`src/rtl/tlc5957_pkg.sv`:
```
// Shared TLC5957 definitions: LAT-count command codes, GS bank geometry and helpers.
package tlc5957_pkg;

  localparam int unsigned GS_WORD_W = 48;
  localparam int unsigned GS_WORDS  = 16;
  localparam int unsigned CMD_W     = 5;
  localparam int unsigned PTR_W     = $clog2(GS_WORDS);

  localparam logic [CMD_W-1:0] WRTGS   = 5'd1;
  localparam logic [CMD_W-1:0] LATGS   = 5'd3;
  localparam logic [CMD_W-1:0] WRTFC   = 5'd5;
  localparam logic [CMD_W-1:0] READFC  = 5'd11;
  localparam logic [CMD_W-1:0] FCWRTEN = 5'd15;

  typedef enum logic [CMD_W-1:0] {
    CmdWrtgs   = WRTGS,
    CmdLatgs   = LATGS,
    CmdWrtfc   = WRTFC,
    CmdReadfc  = READFC,
    CmdFcwrten = FCWRTEN
  } tlc_cmd_e;

  // LAT-high edge counter saturates rather than wrapping into a valid code.
  function automatic logic [CMD_W-1:0] sat_inc(input logic [CMD_W-1:0] v);
    return (v == {CMD_W{1'b1}}) ? v : v + 5'd1;
  endfunction

endpackage

```
`src/rtl/tlc5957_receiver_sync_edge.sv`:
```
// tlc_sync_edge: 2-FF synchronizer for an asynchronous level with rise/fall strobes.
module tlc_sync_edge (
  input  logic clk,
  input  logic nrst,
  input  logic din,
  output logic dout,
  output logic rise,
  output logic fall
);

  // ff_q[2] is the previous synchronized value, used only for edge detection.
  logic [2:0] ff_q;

  always_ff @(posedge clk or negedge nrst) begin
    if (!nrst) begin
      ff_q <= 3'b000;
    end else begin
      ff_q <= {ff_q[1:0], din};
    end
  end

  assign dout = ff_q[1];
  assign rise = ff_q[1] & ~ff_q[2];
  assign fall = ~ff_q[1] & ff_q[2];

endmodule

```
`src/rtl/tlc5957_receiver.sv`:
```
// TLC5957 serial-protocol receiver model: GS double buffer, FC register, LAT-count decoder.
// Optional READFC readback path is enabled by defining TLC_RECEIVER_READFC_EN.
module tlc5957_receiver
  import tlc5957_pkg::*;
(
  input  logic                 clk,
  input  logic                 nrst,
  input  logic                 drv_sclk,
  input  logic                 drv_lat,
  input  logic                 drv_sin,
  output logic                 drv_sout,
  output logic [GS_WORD_W-1:0] fc_reg,
  output logic                 fc_wen,
  output logic                 cmd_valid,
  output logic [CMD_W-1:0]     cmd_code,
  output logic                 cmd_err,
  output logic                 gs_latched,
  input  logic [PTR_W-1:0]     gs_rd_addr,
  output logic [GS_WORD_W-1:0] gs_rd_data
);

  logic sclk_rise;
  logic lat_s, lat_fall;
  logic [1:0] sin_ff_q;
  logic sin_s;

  tlc_sync_edge u_sync_sclk (
    .clk  (clk),
    .nrst (nrst),
    .din  (drv_sclk),
    .dout (),
    .rise (sclk_rise),
    .fall ()
  );

  tlc_sync_edge u_sync_lat (
    .clk  (clk),
    .nrst (nrst),
    .din  (drv_lat),
    .dout (lat_s),
    .rise (),
    .fall (lat_fall)
  );

  always_ff @(posedge clk or negedge nrst) begin
    if (!nrst) begin
      sin_ff_q <= 2'b00;
    end else begin
      sin_ff_q <= {sin_ff_q[0], drv_sin};
    end
  end
  assign sin_s = sin_ff_q[1];

  logic [GS_WORD_W-1:0] sr_q, sr_d, sr_upd;
  logic [CMD_W-1:0]     lat_cnt_q, lat_cnt_d, lat_cnt_upd;
  logic [PTR_W-1:0]     wr_ptr_q, wr_ptr_d;
  logic [GS_WORD_W-1:0] bank1_q [GS_WORDS];
  logic [GS_WORD_W-1:0] bank2_q [GS_WORDS];
  logic                 bank1_wen;
  logic                 copy_q, copy_d;
  logic [GS_WORD_W-1:0] fc_reg_q, fc_reg_d;
  logic                 fc_wen_q, fc_wen_d;
  logic [CMD_W-1:0]     cmd_code_q, cmd_code_d;
  logic                 cmd_valid_q, cmd_valid_d;
  logic                 cmd_err_q, cmd_err_d;
  logic [GS_WORD_W-1:0] gs_rd_data_q;
  logic [1:0]           fill_q, fill_d;
  logic                 armed_q, armed_d;
  logic                 decode;
  logic                 sout_load;

  // Same-cycle SCLK edge and LAT fall: the decoder sees the post-edge values.
  assign sr_upd      = sclk_rise ? {sr_q[GS_WORD_W-2:0], sin_s} : sr_q;
  assign lat_cnt_upd = (sclk_rise && lat_s) ? sat_inc(lat_cnt_q) : lat_cnt_q;

  // Decoding only starts once LAT has been seen low after reset, so a LAT held
  // high through reset release cannot produce a spurious command.
  assign decode = lat_fall && armed_q;

  always_comb begin
    fill_d  = (fill_q == 2'd3) ? fill_q : fill_q + 2'd1;
    armed_d = armed_q | ((fill_q == 2'd3) && !lat_s);
  end

  always_comb begin
    sr_d        = sr_upd;
    lat_cnt_d   = lat_fall ? '0 : lat_cnt_upd;
    wr_ptr_d    = wr_ptr_q;
    bank1_wen   = 1'b0;
    copy_d      = 1'b0;
    fc_reg_d    = fc_reg_q;
    fc_wen_d    = fc_wen_q;
    cmd_code_d  = cmd_code_q;
    cmd_valid_d = 1'b0;
    cmd_err_d   = 1'b0;
    sout_load   = 1'b0;
    if (decode) begin
      cmd_valid_d = 1'b1;
      cmd_code_d  = lat_cnt_upd;
      case (lat_cnt_upd)
        CmdWrtgs: begin
          bank1_wen = 1'b1;
          wr_ptr_d  = wr_ptr_q + 4'd1;
        end
        CmdLatgs: begin
          bank1_wen = 1'b1;
          wr_ptr_d  = '0;
          copy_d    = 1'b1;
        end
        CmdFcwrten: fc_wen_d = 1'b1;
        CmdWrtfc: begin
          if (fc_wen_q) begin
            fc_reg_d = sr_upd;
            fc_wen_d = 1'b0;
          end else begin
            cmd_err_d = 1'b1;
          end
        end
        CmdReadfc: sout_load = 1'b1;
        default:   cmd_err_d = 1'b1;
      endcase
    end
  end

  always_ff @(posedge clk or negedge nrst) begin
    if (!nrst) begin
      sr_q        <= '0;
      lat_cnt_q   <= '0;
      wr_ptr_q    <= '0;
      copy_q      <= 1'b0;
      fc_reg_q    <= '0;
      fc_wen_q    <= 1'b0;
      cmd_code_q  <= '0;
      cmd_valid_q <= 1'b0;
      cmd_err_q   <= 1'b0;
      fill_q      <= 2'd0;
      armed_q     <= 1'b0;
    end else begin
      sr_q        <= sr_d;
      lat_cnt_q   <= lat_cnt_d;
      wr_ptr_q    <= wr_ptr_d;
      copy_q      <= copy_d;
      fc_reg_q    <= fc_reg_d;
      fc_wen_q    <= fc_wen_d;
      cmd_code_q  <= cmd_code_d;
      cmd_valid_q <= cmd_valid_d;
      cmd_err_q   <= cmd_err_d;
      fill_q      <= fill_d;
      armed_q     <= armed_d;
    end
  end

  // Copy cycle reads bank1 after the LATGS word landed; a write in the same
  // cycle goes to bank1 only and is not lost.
  always_ff @(posedge clk or negedge nrst) begin
    if (!nrst) begin
      for (int i = 0; i < GS_WORDS; i++) begin
        bank1_q[i] <= '0;
        bank2_q[i] <= '0;
      end
      gs_rd_data_q <= '0;
    end else begin
      if (bank1_wen) begin
        bank1_q[wr_ptr_q] <= sr_upd;
      end
      if (copy_q) begin
        for (int i = 0; i < GS_WORDS; i++) begin
          bank2_q[i] <= bank1_q[i];
        end
      end
      gs_rd_data_q <= bank2_q[gs_rd_addr];
    end
  end

`ifdef TLC_RECEIVER_READFC_EN
  logic [GS_WORD_W-1:0] sout_sr_q;

  always_ff @(posedge clk or negedge nrst) begin
    if (!nrst) begin
      sout_sr_q <= '0;
    end else if (sout_load) begin
      sout_sr_q <= fc_reg_q;
    end else if (sclk_rise) begin
      sout_sr_q <= {sout_sr_q[GS_WORD_W-2:0], 1'b0};
    end
  end

  assign drv_sout = sout_sr_q[GS_WORD_W-1];
`else
  logic unused_sout_load;
  assign unused_sout_load = sout_load;
  assign drv_sout         = 1'b0;
`endif

  assign fc_reg     = fc_reg_q;
  assign fc_wen     = fc_wen_q;
  assign cmd_valid  = cmd_valid_q;
  assign cmd_code   = cmd_code_q;
  assign cmd_err    = cmd_err_q;
  assign gs_latched = copy_q;
  assign gs_rd_data = gs_rd_data_q;

endmodule

```
`config.mk`:
```
export PLATFORM = ihp-sg13g2
export DESIGN_NAME = tlc5957_receiver
export DESIGN_NICKNAME = d
export VERILOG_FILES = /design/src/rtl/tlc5957_pkg.sv /design/src/rtl/tlc5957_receiver_sync_edge.sv /design/src/rtl/tlc5957_receiver.sv
export SDC_FILE = /design/constraint.sdc
export NUM_CORES = 2
export LEC_CHECK = 0
export BUFFER_PORTS_ARGS = -buffer_cell sg13g2_buf_2
export CAP_MARGIN = 40
export CORE_MARGIN = 20
export CORE_UTILIZATION = 43
export CTS_CLUSTER_SIZE = 7
export DETAILED_ROUTE_END_ITERATION = 8
export PLACE_DENSITY = 0.64
export SLEW_MARGIN = 20
export SYNTH_ARGS = -nofsm -noshare
export SYNTH_HDL_FRONTEND = slang
export SYNTH_SLANG_ARGS = --single-unit
```
`constraint.sdc`:
```
create_clock -name clk -period 1.9 [get_ports clk]
set_input_delay 0.285 -clock clk [delete_from_list [all_inputs] [get_ports clk]]
set_output_delay 0.285 -clock clk [all_outputs]
set_load 0.01 [all_outputs]
```
`ihp-sg13g2_excerpts/config.mk`:
```
# Excerpt of ihp-sg13g2/config.mk
# The design's config.mk overrides what is set with ?=.
export DONT_USE_CELLS += \
sg13g2_lgcp_1 \
sg13g2_sighold \
sg13g2_slgcp_1 \
sg13g2_dfrbp_2
export IO_PLACER_V ?= Metal2
export IO_PLACER_H ?= Metal3
export MIN_ROUTING_LAYER    ?= Metal2
export MAX_ROUTING_LAYER    ?= Metal5
```
`ihp-sg13g2_excerpts/tech.lef`:
```
# Excerpt of ihp-sg13g2/lef/sg13g2_tech.lef
LAYER Metal2
  TYPE ROUTING ;
  DIRECTION VERTICAL ;
  PITCH 0.48 ;
  WIDTH 0.20 ;
END Metal2
LAYER Metal3
  TYPE ROUTING ;
  DIRECTION HORIZONTAL ;
  PITCH 0.42 ;
  WIDTH 0.20 ;
END Metal3
LAYER Metal4
  TYPE ROUTING ;
  DIRECTION VERTICAL ;
  PITCH 0.48 ;
  WIDTH 0.20 ;
END Metal4
LAYER Metal5
  TYPE ROUTING ;
  DIRECTION HORIZONTAL ;
  PITCH 0.42 ;
  WIDTH 0.20 ;
END Metal5
# Excerpt of ihp-sg13g2/lef/sg13g2_stdcell.lef
SITE CoreSite
  CLASS CORE ;
  SIZE 0.48 BY 3.78 ;
END CoreSite
```
`ihp-sg13g2_excerpts/setRC.tcl`:
```
# Excerpt of ihp-sg13g2/setRC.tcl
# kohm/um and pF/um, for estimates until the routed wires are extracted.
set_layer_rc -layer Metal2 -resistance 2.53519E-03 -capacitance 1.69121E-04
set_layer_rc -layer Metal3 -resistance 1.54329E-03 -capacitance 1.82832E-04
set_layer_rc -layer Metal4 -resistance 6.31424E-04 -capacitance 1.66454E-04
set_layer_rc -layer Metal5 -resistance 6.84051E-04 -capacitance 8.57431E-05
set_wire_rc -signal -resistance 2.07259E-03 -capacitance 1.73072E-04
set_wire_rc -clock -resistance 2.48603E-03 -capacitance 1.44812E-04
```
`ihp-sg13g2_excerpts/cells.lib`:
```
/* An excerpt, not the whole library; the values are those that the flow read. Cells: for some kinds
   of gate, the type with the most total area after synthesis. It also covers part of the worst
   setup path after synthesis. Some of that path's arcs have their delay table, with only the index
   points near the path's slews and loads. Further tables are examples, with their first few index
   points only. Other cells, attributes and tables are omitted. */
/* ihp-sg13g2/lib/sg13g2_stdcell_typ_1p20V_25C.lib */
library (sg13g2_stdcell_typ_1p20V_25C) {
  delay_model : table_lookup;
  capacitive_load_unit (1,pf);
  leakage_power_unit : "1pW";
  time_unit : "1ns";
  voltage_unit : "1V";
  nom_temperature : 25;
  nom_voltage : 1.2;
  operating_conditions (sg13g2_stdcell_typ_1p20V_25C) {
    process : 1;
    temperature : 25;
    voltage : 1.2;
  }
  lu_table_template (TIMING_DELAY_7x7ds1) {
    variable_1 : input_net_transition;
    variable_2 : total_output_net_capacitance;
  }
  power_lut_template (passive_POWER_7x1ds1) {
    variable_1 : input_transition_time;
  }
  cell (sg13g2_a22oi_1) {
    area : 10.8486;
    cell_leakage_power : 138.865;
    pin (Y) {
      direction : "output";
      function : "!((A1*A2)+(B1*B2))";
      max_capacitance : 0.3;
    }
    pin (A1) {
      direction : "input";
      capacitance : 0.00310361;
    }
    pin (A2) {
      direction : "input";
      capacitance : 0.00309569;
    }
    pin (B1) {
      direction : "input";
      capacitance : 0.00303787;
    }
    pin (B2) {
      direction : "input";
      capacitance : 0.00301539;
    }
  }
  cell (sg13g2_buf_2) {
    area : 9.072;
    cell_leakage_power : 181.545;
    pin (X) {
      direction : "output";
      function : "A";
      max_capacitance : 0.6;
    }
    pin (A) {
      direction : "input";
      capacitance : 0.00261926;
    }
  }
  cell (sg13g2_buf_4) {
    area : 14.5152;
    pin (X) {
      direction : "output";
      function : "A";
      max_capacitance : 1.2;
      timing () {
        related_pin : "A";
        timing_sense : positive_unate;
        timing_type : combinational;
        cell_fall (TIMING_DELAY_7x7ds1) {
          index_1 ("0.0186, 0.0966, 0.174");
          index_2 ("0.001, 0.0936, 0.156");
          values ( \
            "0.0624446, 0.126646, 0.162059", \
            "0.0998451, 0.165055, 0.200625", \
            "0.124525, 0.191821, 0.227359" \
          );
        }
      }
    }
    pin (A) {
      direction : "input";
      capacitance : 0.00370215;
    }
  }
  cell (sg13g2_dfrbpq_1) {
    area : 48.9888;
    cell_leakage_power : 510.516;
    pin (Q) {
      direction : "output";
      function : "IQ";
      max_capacitance : 0.3;
      timing () {
        related_pin : "CLK";
        timing_sense : non_unate;
        timing_type : rising_edge;
        cell_fall (TIMING_DELAY_7x7ds1) {
          index_1 ("0.0186, 0.0966, 0.174");
          index_2 ("0.001, 0.0234");
          values ( \
            "0.154285, 0.209118", \
            "0.191894, 0.246853", \
            "0.217177, 0.272107" \
          );
        }
      }
    }
    pin (CLK) {
      direction : "input";
      capacitance : 0.00276968;
      internal_power () {
        rise_power (passive_POWER_7x1ds1) {
          index_1 ("0.0186, 0.0966, 0.174");
          values ( \
            "0.0110468, 0.0106605, 0.0106869" \
          );
        }
      }
    }
    pin (D) {
      direction : "input";
      capacitance : 0.00141962;
    }
    pin (RESET_B) {
      direction : "input";
      capacitance : 0.00508666;
    }
    ff (IQ,IQN) {
      clear : "RESET_B'";
      clocked_on : "CLK";
      next_state : "D";
    }
  }
  cell (sg13g2_mux2_1) {
    area : 18.144;
    cell_leakage_power : 246.339;
    pin (X) {
      direction : "output";
      function : "(!S*A0)+(S*A1)";
      max_capacitance : 0.3;
    }
    pin (A0) {
      direction : "input";
      capacitance : 0.00278055;
    }
    pin (A1) {
      direction : "input";
      capacitance : 0.00288461;
    }
    pin (S) {
      direction : "input";
      capacitance : 0.00505031;
    }
  }
  cell (sg13g2_nand2_2) {
    area : 10.8864;
    pin (Y) {
      direction : "output";
      function : "!(A*B)";
      max_capacitance : 0.6;
      timing () {
        related_pin : "B";
        timing_sense : negative_unate;
        timing_type : combinational;
        cell_fall (TIMING_DELAY_7x7ds1) {
          index_1 ("0.0186, 0.0966");
          index_2 ("0.001, 0.0468, 0.078");
          values ( \
            "0.0335398, 0.133185, 0.199677", \
            "0.0573555, 0.170153, 0.237361" \
          );
        }
      }
    }
    pin (A) {
      direction : "input";
      capacitance : 0.00559162;
    }
    pin (B) {
      direction : "input";
      capacitance : 0.00571313;
    }
  }
  cell (sg13g2_nor4_2) {
    area : 21.7728;
    pin (Y) {
      direction : "output";
      function : "!(A+B+C+D)";
      max_capacitance : 0.6;
      timing () {
        related_pin : "D";
        timing_sense : negative_unate;
        timing_type : combinational;
        cell_rise (TIMING_DELAY_7x7ds1) {
          index_1 ("0.0186, 0.0966, 0.174");
          index_2 ("0.001, 0.0468, 0.078");
          values ( \
            "0.0622659, 0.339914, 0.524625", \
            "0.0865372, 0.365531, 0.550956", \
            "0.10441, 0.392836, 0.578081" \
          );
        }
      }
    }
    pin (A) {
      direction : "input";
      capacitance : 0.00575888;
    }
    pin (B) {
      direction : "input";
      capacitance : 0.00571716;
    }
    pin (C) {
      direction : "input";
      capacitance : 0.00567206;
    }
    pin (D) {
      direction : "input";
      capacitance : 0.00553397;
    }
  }
}
```
=== Use of the excerpt's cells after synthesis ===
{| class="wikitable"
|+ Cells by type
! library cell !! number !! area (sq um)
|-
| dfrbpq_1 || 1709 || 83721.9
|-
| mux2_1 || 1636 || 29683.6
|-
| buf_2 || 163 || 1478.7
|-
| a22oi_1 || 97 || 1052.3
|-
| buf_4 || 49 || 711.2
|-
| nor4_2 || 2 || 43.5
|-
| nand2_2 || 2 || 21.8
|-
| types not in the excerpt (27) || 507 || 11496.0
|-
| total || 4165 || 128209.1
|}

=== Cell delays on the worst setup path before layout ===
OpenSTA, ideal clock, no wires.

* Kind: reg2reg
* Clock arrival at the launching flip-flop: 0.0000 ns

{| class="wikitable"
|+ Arcs
! library cell !! pins !! edges !! slew at the input (ns) !! fanout !! load (pF) !! arc delay (ns)
|-
| dfrbpq_1 || CLK -> Q || rise -> fall || 0.0000 || 1 || 0.0168 || 0.1839
|-
| buf_16 || A -> X || fall -> fall || 0.0597 || 8 || 0.0222 || 0.0864
|-
| nand3b_1 || A_N -> Y || fall -> fall || 0.0216 || 1 || 0.0036 || 0.0930
|-
| buf_4 || A -> X || fall -> fall || 0.0585 || 4 || 0.0163 || 0.0923
|-
| nor2_2 || B -> Y || fall -> rise || 0.0288 || 1 || 0.0087 || 0.0578
|-
| buf_8 || A -> X || rise -> rise || 0.0576 || 7 || 0.0227 || 0.0834
|-
| nand2_2 || B -> Y || rise -> fall || 0.0266 || 4 || 0.0164 || 0.0699
|-
| nor4_2 || D -> Y || fall -> rise || 0.0642 || 1 || 0.0087 || 0.1233
|-
| buf_8 || A -> X || rise -> rise || 0.1387 || 3 || 0.0348 || 0.1207
|-
| buf_16 || A -> X || rise -> rise || 0.0360 || 10 || 0.0754 || 0.0791
|-
| buf_16 || A -> X || rise -> rise || 0.0333 || 10 || 0.0510 || 0.0730
|-
| mux2_1 || S -> X || rise -> fall || 0.0272 || 1 || 0.0014 || 0.1436
|}

* Data arrival time: 1.2065 ns
* Data required time: 1.7781 ns
* Setup slack: 0.5716 ns

==> results.md <==
- Die X: approximately 600 um
- Clock slew at reported path FFs: 0.02 ns
- Net load switching power: around 14000 uW
- Worst Path Arrival: approximately 2.0 ns
- Worst Max-Slew Pin Slew: just over 0.4 ns
- CTS max path bufs: 4
- I/O pins: ~120
- Setup TNS: 0 ns
- Min Tclk post-route: 1.70 ns
- Ant diodes: 0
- Area contributors post-synth: dfrbpq_1 65%, mux2_1 23%, mux4_1 5.7%
- RSZ-0062 raised after global routing: false
- Drt wl/cell: about 44 um
- Hold Path Class: flop to flop
- Slowest cell on crit path: buf_2
- H-Tree Depth: 6
- Core area: roughly 0.30 mm^2
- Clock Skew: 0.0267 ns
- Largest net degree at the start of global routing: 17
- Cell Area, Synth: between 0.1 and 0.15 mm^2
- Max VDD drop: 0.0104 V
- Syn-to-layout area delta: 15.2%
- Routed vias: between 30k and 40k
- CP bufs+invs: 2
- Dpl ws: 0.107 ns
- Area leader, netlist: dfrbpq_1
- DR iter-0 viols: approximately 1.4k
- Max_slew headroom: 0.835
- Crit. End Element: flop
- Routed Wire Length: approximately 230 mm
- Crit path top cell by count: buf_2
- Filler cell count: roughly 15k
- CP Data Required Time: ~2.2 ns
- DR pass1 iterations: 5
- Final setup fails: 0
- Commonest non-fill, non-tap cells in the layout: 1709 x dfrbpq_1, 1636 x mux2_1, 600 x buf_1
- Largest stage delay, worst path: approximately 0.23 ns
- CTS buffer count: roughly 330
- Max-fanout violation count: 1
- Max Fclk: approximately 590 MHz
- Critical Path Start Type: flop
- Rows: between 100 and 150
- Comb power frac: 0.033
- Biggest regs: bank1_q: 768 flops, bank2_q: 768 flops
- Final hold viol count: 0
- Clock Latency Late Sink: between 0.4 and 0.5 ns
- Seq cells post-synth: about 1.7k
- Switching portion of total power: 0.151
- Seq pwr share: 0.552
- Syn Nets: ~4.2k
- Average cell area after synthesis: 30.8 um^2
- # DRC: 0
- Failing checks: fanout limit
- Postcts setup bufs: 0
- Post-synthesis cell count: 4165
- Die Ht: slightly below 600 um
- Initial antenna violation count: 4
- Share of layout cells above drive strength 1: 0.150
- Final ANT Viol Nets: 0
- Post-route clock period utilization: 0.895
- Status: finished, violations left
- Main flop type after synthesis: dfrbpq_1
- Cell Int Power: about 77000 uW
- Worst path top cell family by delay: simple AND/OR/NAND/NOR gates
- P_leak: 10.5 uW
- Commonest non-fill, non-tap cell in the layout: dfrbpq_1
- Seq. cell area: 0.0837 mm^2
- CTS root buffer: buf_16
- Area share of the largest cell type after synthesis: 0.653
- Area of the multi-input gates: 0.0393 mm^2
- Max Cap Viol: 0
- Max Fanout on Critical Path: 8
- Port Buffers: around 110
- Initial Util: 0.435
- Vias per inst: 7.11
- CTS tree: built
- # Taps: 0
- Vias in the first global route: 41.3k
- DP HPWL: 164 mm
- Pwr dens: just over 600 mW/mm^2
- Tot GR Track Use: 0.0838
- Fin worst setup slack: between 0.15 and 0.2 ns
- Post-synthesis sequential area ratio: 0.653
- Num Clock Sinks: between 1.5k and 2k
- DIE AREA: ~0.34 mm^2
- Slew Viols, Final: 0
- CP Cell Sequence: nand3b_1, nor2_2, nand2_2, nor4_2, buf_2, buf_2, mux2_1
- Final core occ: 0.501
- Critical path class: flop to flop
- Clock share of power: 0.414
- GP Congestion: between 0.4 and 0.5
- Synth cell types: 34
- Synth Warn #: 1
- First-pass GRT wire length: 337 mm
- Post-layout nets: between 5k and 6k
- Grt total ovfl: 0
-- layer usage --
metal,track usage,vias to the layer above,routed length [um]
Metal1,-,18700,-
Metal2,0.196,17600,119000
Metal3,0.144,207,107000
Metal4,0.000382,0,1500
Metal5,0,-,0
-- synth_stat cells, drive strengths merged, types with 3 or more instances --
library cell,instances
mux4,192
o21ai,7
a21o,3
a21oi,9
nor2b,12
nand2b,4
mux2,1636
nor4,3
nand2,58
nor2,12
nand4,5
a22oi,97
dfrbpq,1709
nand3,10
and4,3
and2,3
buf,385
nand3b,3
nor3,6
inv,3
-- power by group through the flow --
stage	clock network, uW	logic [uW]	registers, uW
2_1_floorplan	0	1790	50300
3_3_place_gp	0	3000	50400
3_5_place_dp	0	3020	50400
4_1_cts	37600	3040	50000
5_1_grt	39000	3250	50100
6_report	37500	3010	50000
-- per-stage QoR --
step	hold WS, ns	area, um^2	cells	power, uW
finish	0.199	148000	5141	90600
global route	0.161	148000	5141	92300
CTS	0.144	148000	5141	90700
detailed placement	0.196	132000	4799	53400
global placement	0.196	132000	4793	53400
floorplan	0.184	128000	4165	52100
-- area by class of cell --
cell class	count	area share
multi-input cells	2067	0.266
clock buffers	338	0.104
repair buffers	1022	0.0629
clock inverters	1	0.0000368
inverters	3	0.000111
flip-flops and latches	1709	0.567
tie cells	1	0.0000491
-- worst register-to-register path, stage by stage, from the launching register on --
cell	delay (ns)
dfrbpq_1	0.19
nand3b_1	0.20
nor2_2	0.21
nand2_2	0.14
nor4_2	0.22
buf_2	0.19
buf_2	0.23
mux2_1	0.21
-- final timing paths --
kind	from	slack [ns]	depth (start not counted)	end
max	armed_q$_DFF_PN0_	0.20	7	bank1_q[9]$_DFFE_PN0P_
min	u_sync_sclk.ff_q[1]$_DFF_PN0_	0.20	0	u_sync_sclk.ff_q[2]$_DFF_PN0_
max reg2reg	armed_q$_DFF_PN0_	0.20	7	bank1_q[9]$_DFFE_PN0P_
min reg2reg	u_sync_sclk.ff_q[1]$_DFF_PN0_	0.20	0	u_sync_sclk.ff_q[2]$_DFF_PN0_
max in group asynchronous	nrst	0.70	6	bank1_q[195]$_DFFE_PN0P_
min in group asynchronous	nrst	0.26	1	bank1_q[713]$_DFFE_PN0P_
-- timing repair --
item,CTS,global route
setup endpoints to repair,0,15
hold buffers,3,0
endpoints found under the hold margin,3,0
resized for setup,0,1
-- logic make-up (layout without fill, tap and decap cells) --
family | Yosys count | count (layout) | synth area share
flops | 1709 | 1709 | 0.653
other cells | 1 | 1 | 0.0000566
compound gates | 116 | 116 | 0.00964
buf+inv | 388 | 1364 | 0.0401
mux | 1828 | 1828 | 0.289
simple gates | 123 | 123 | 0.00859
No activity file was read; power rests on OpenSTA's default activity.
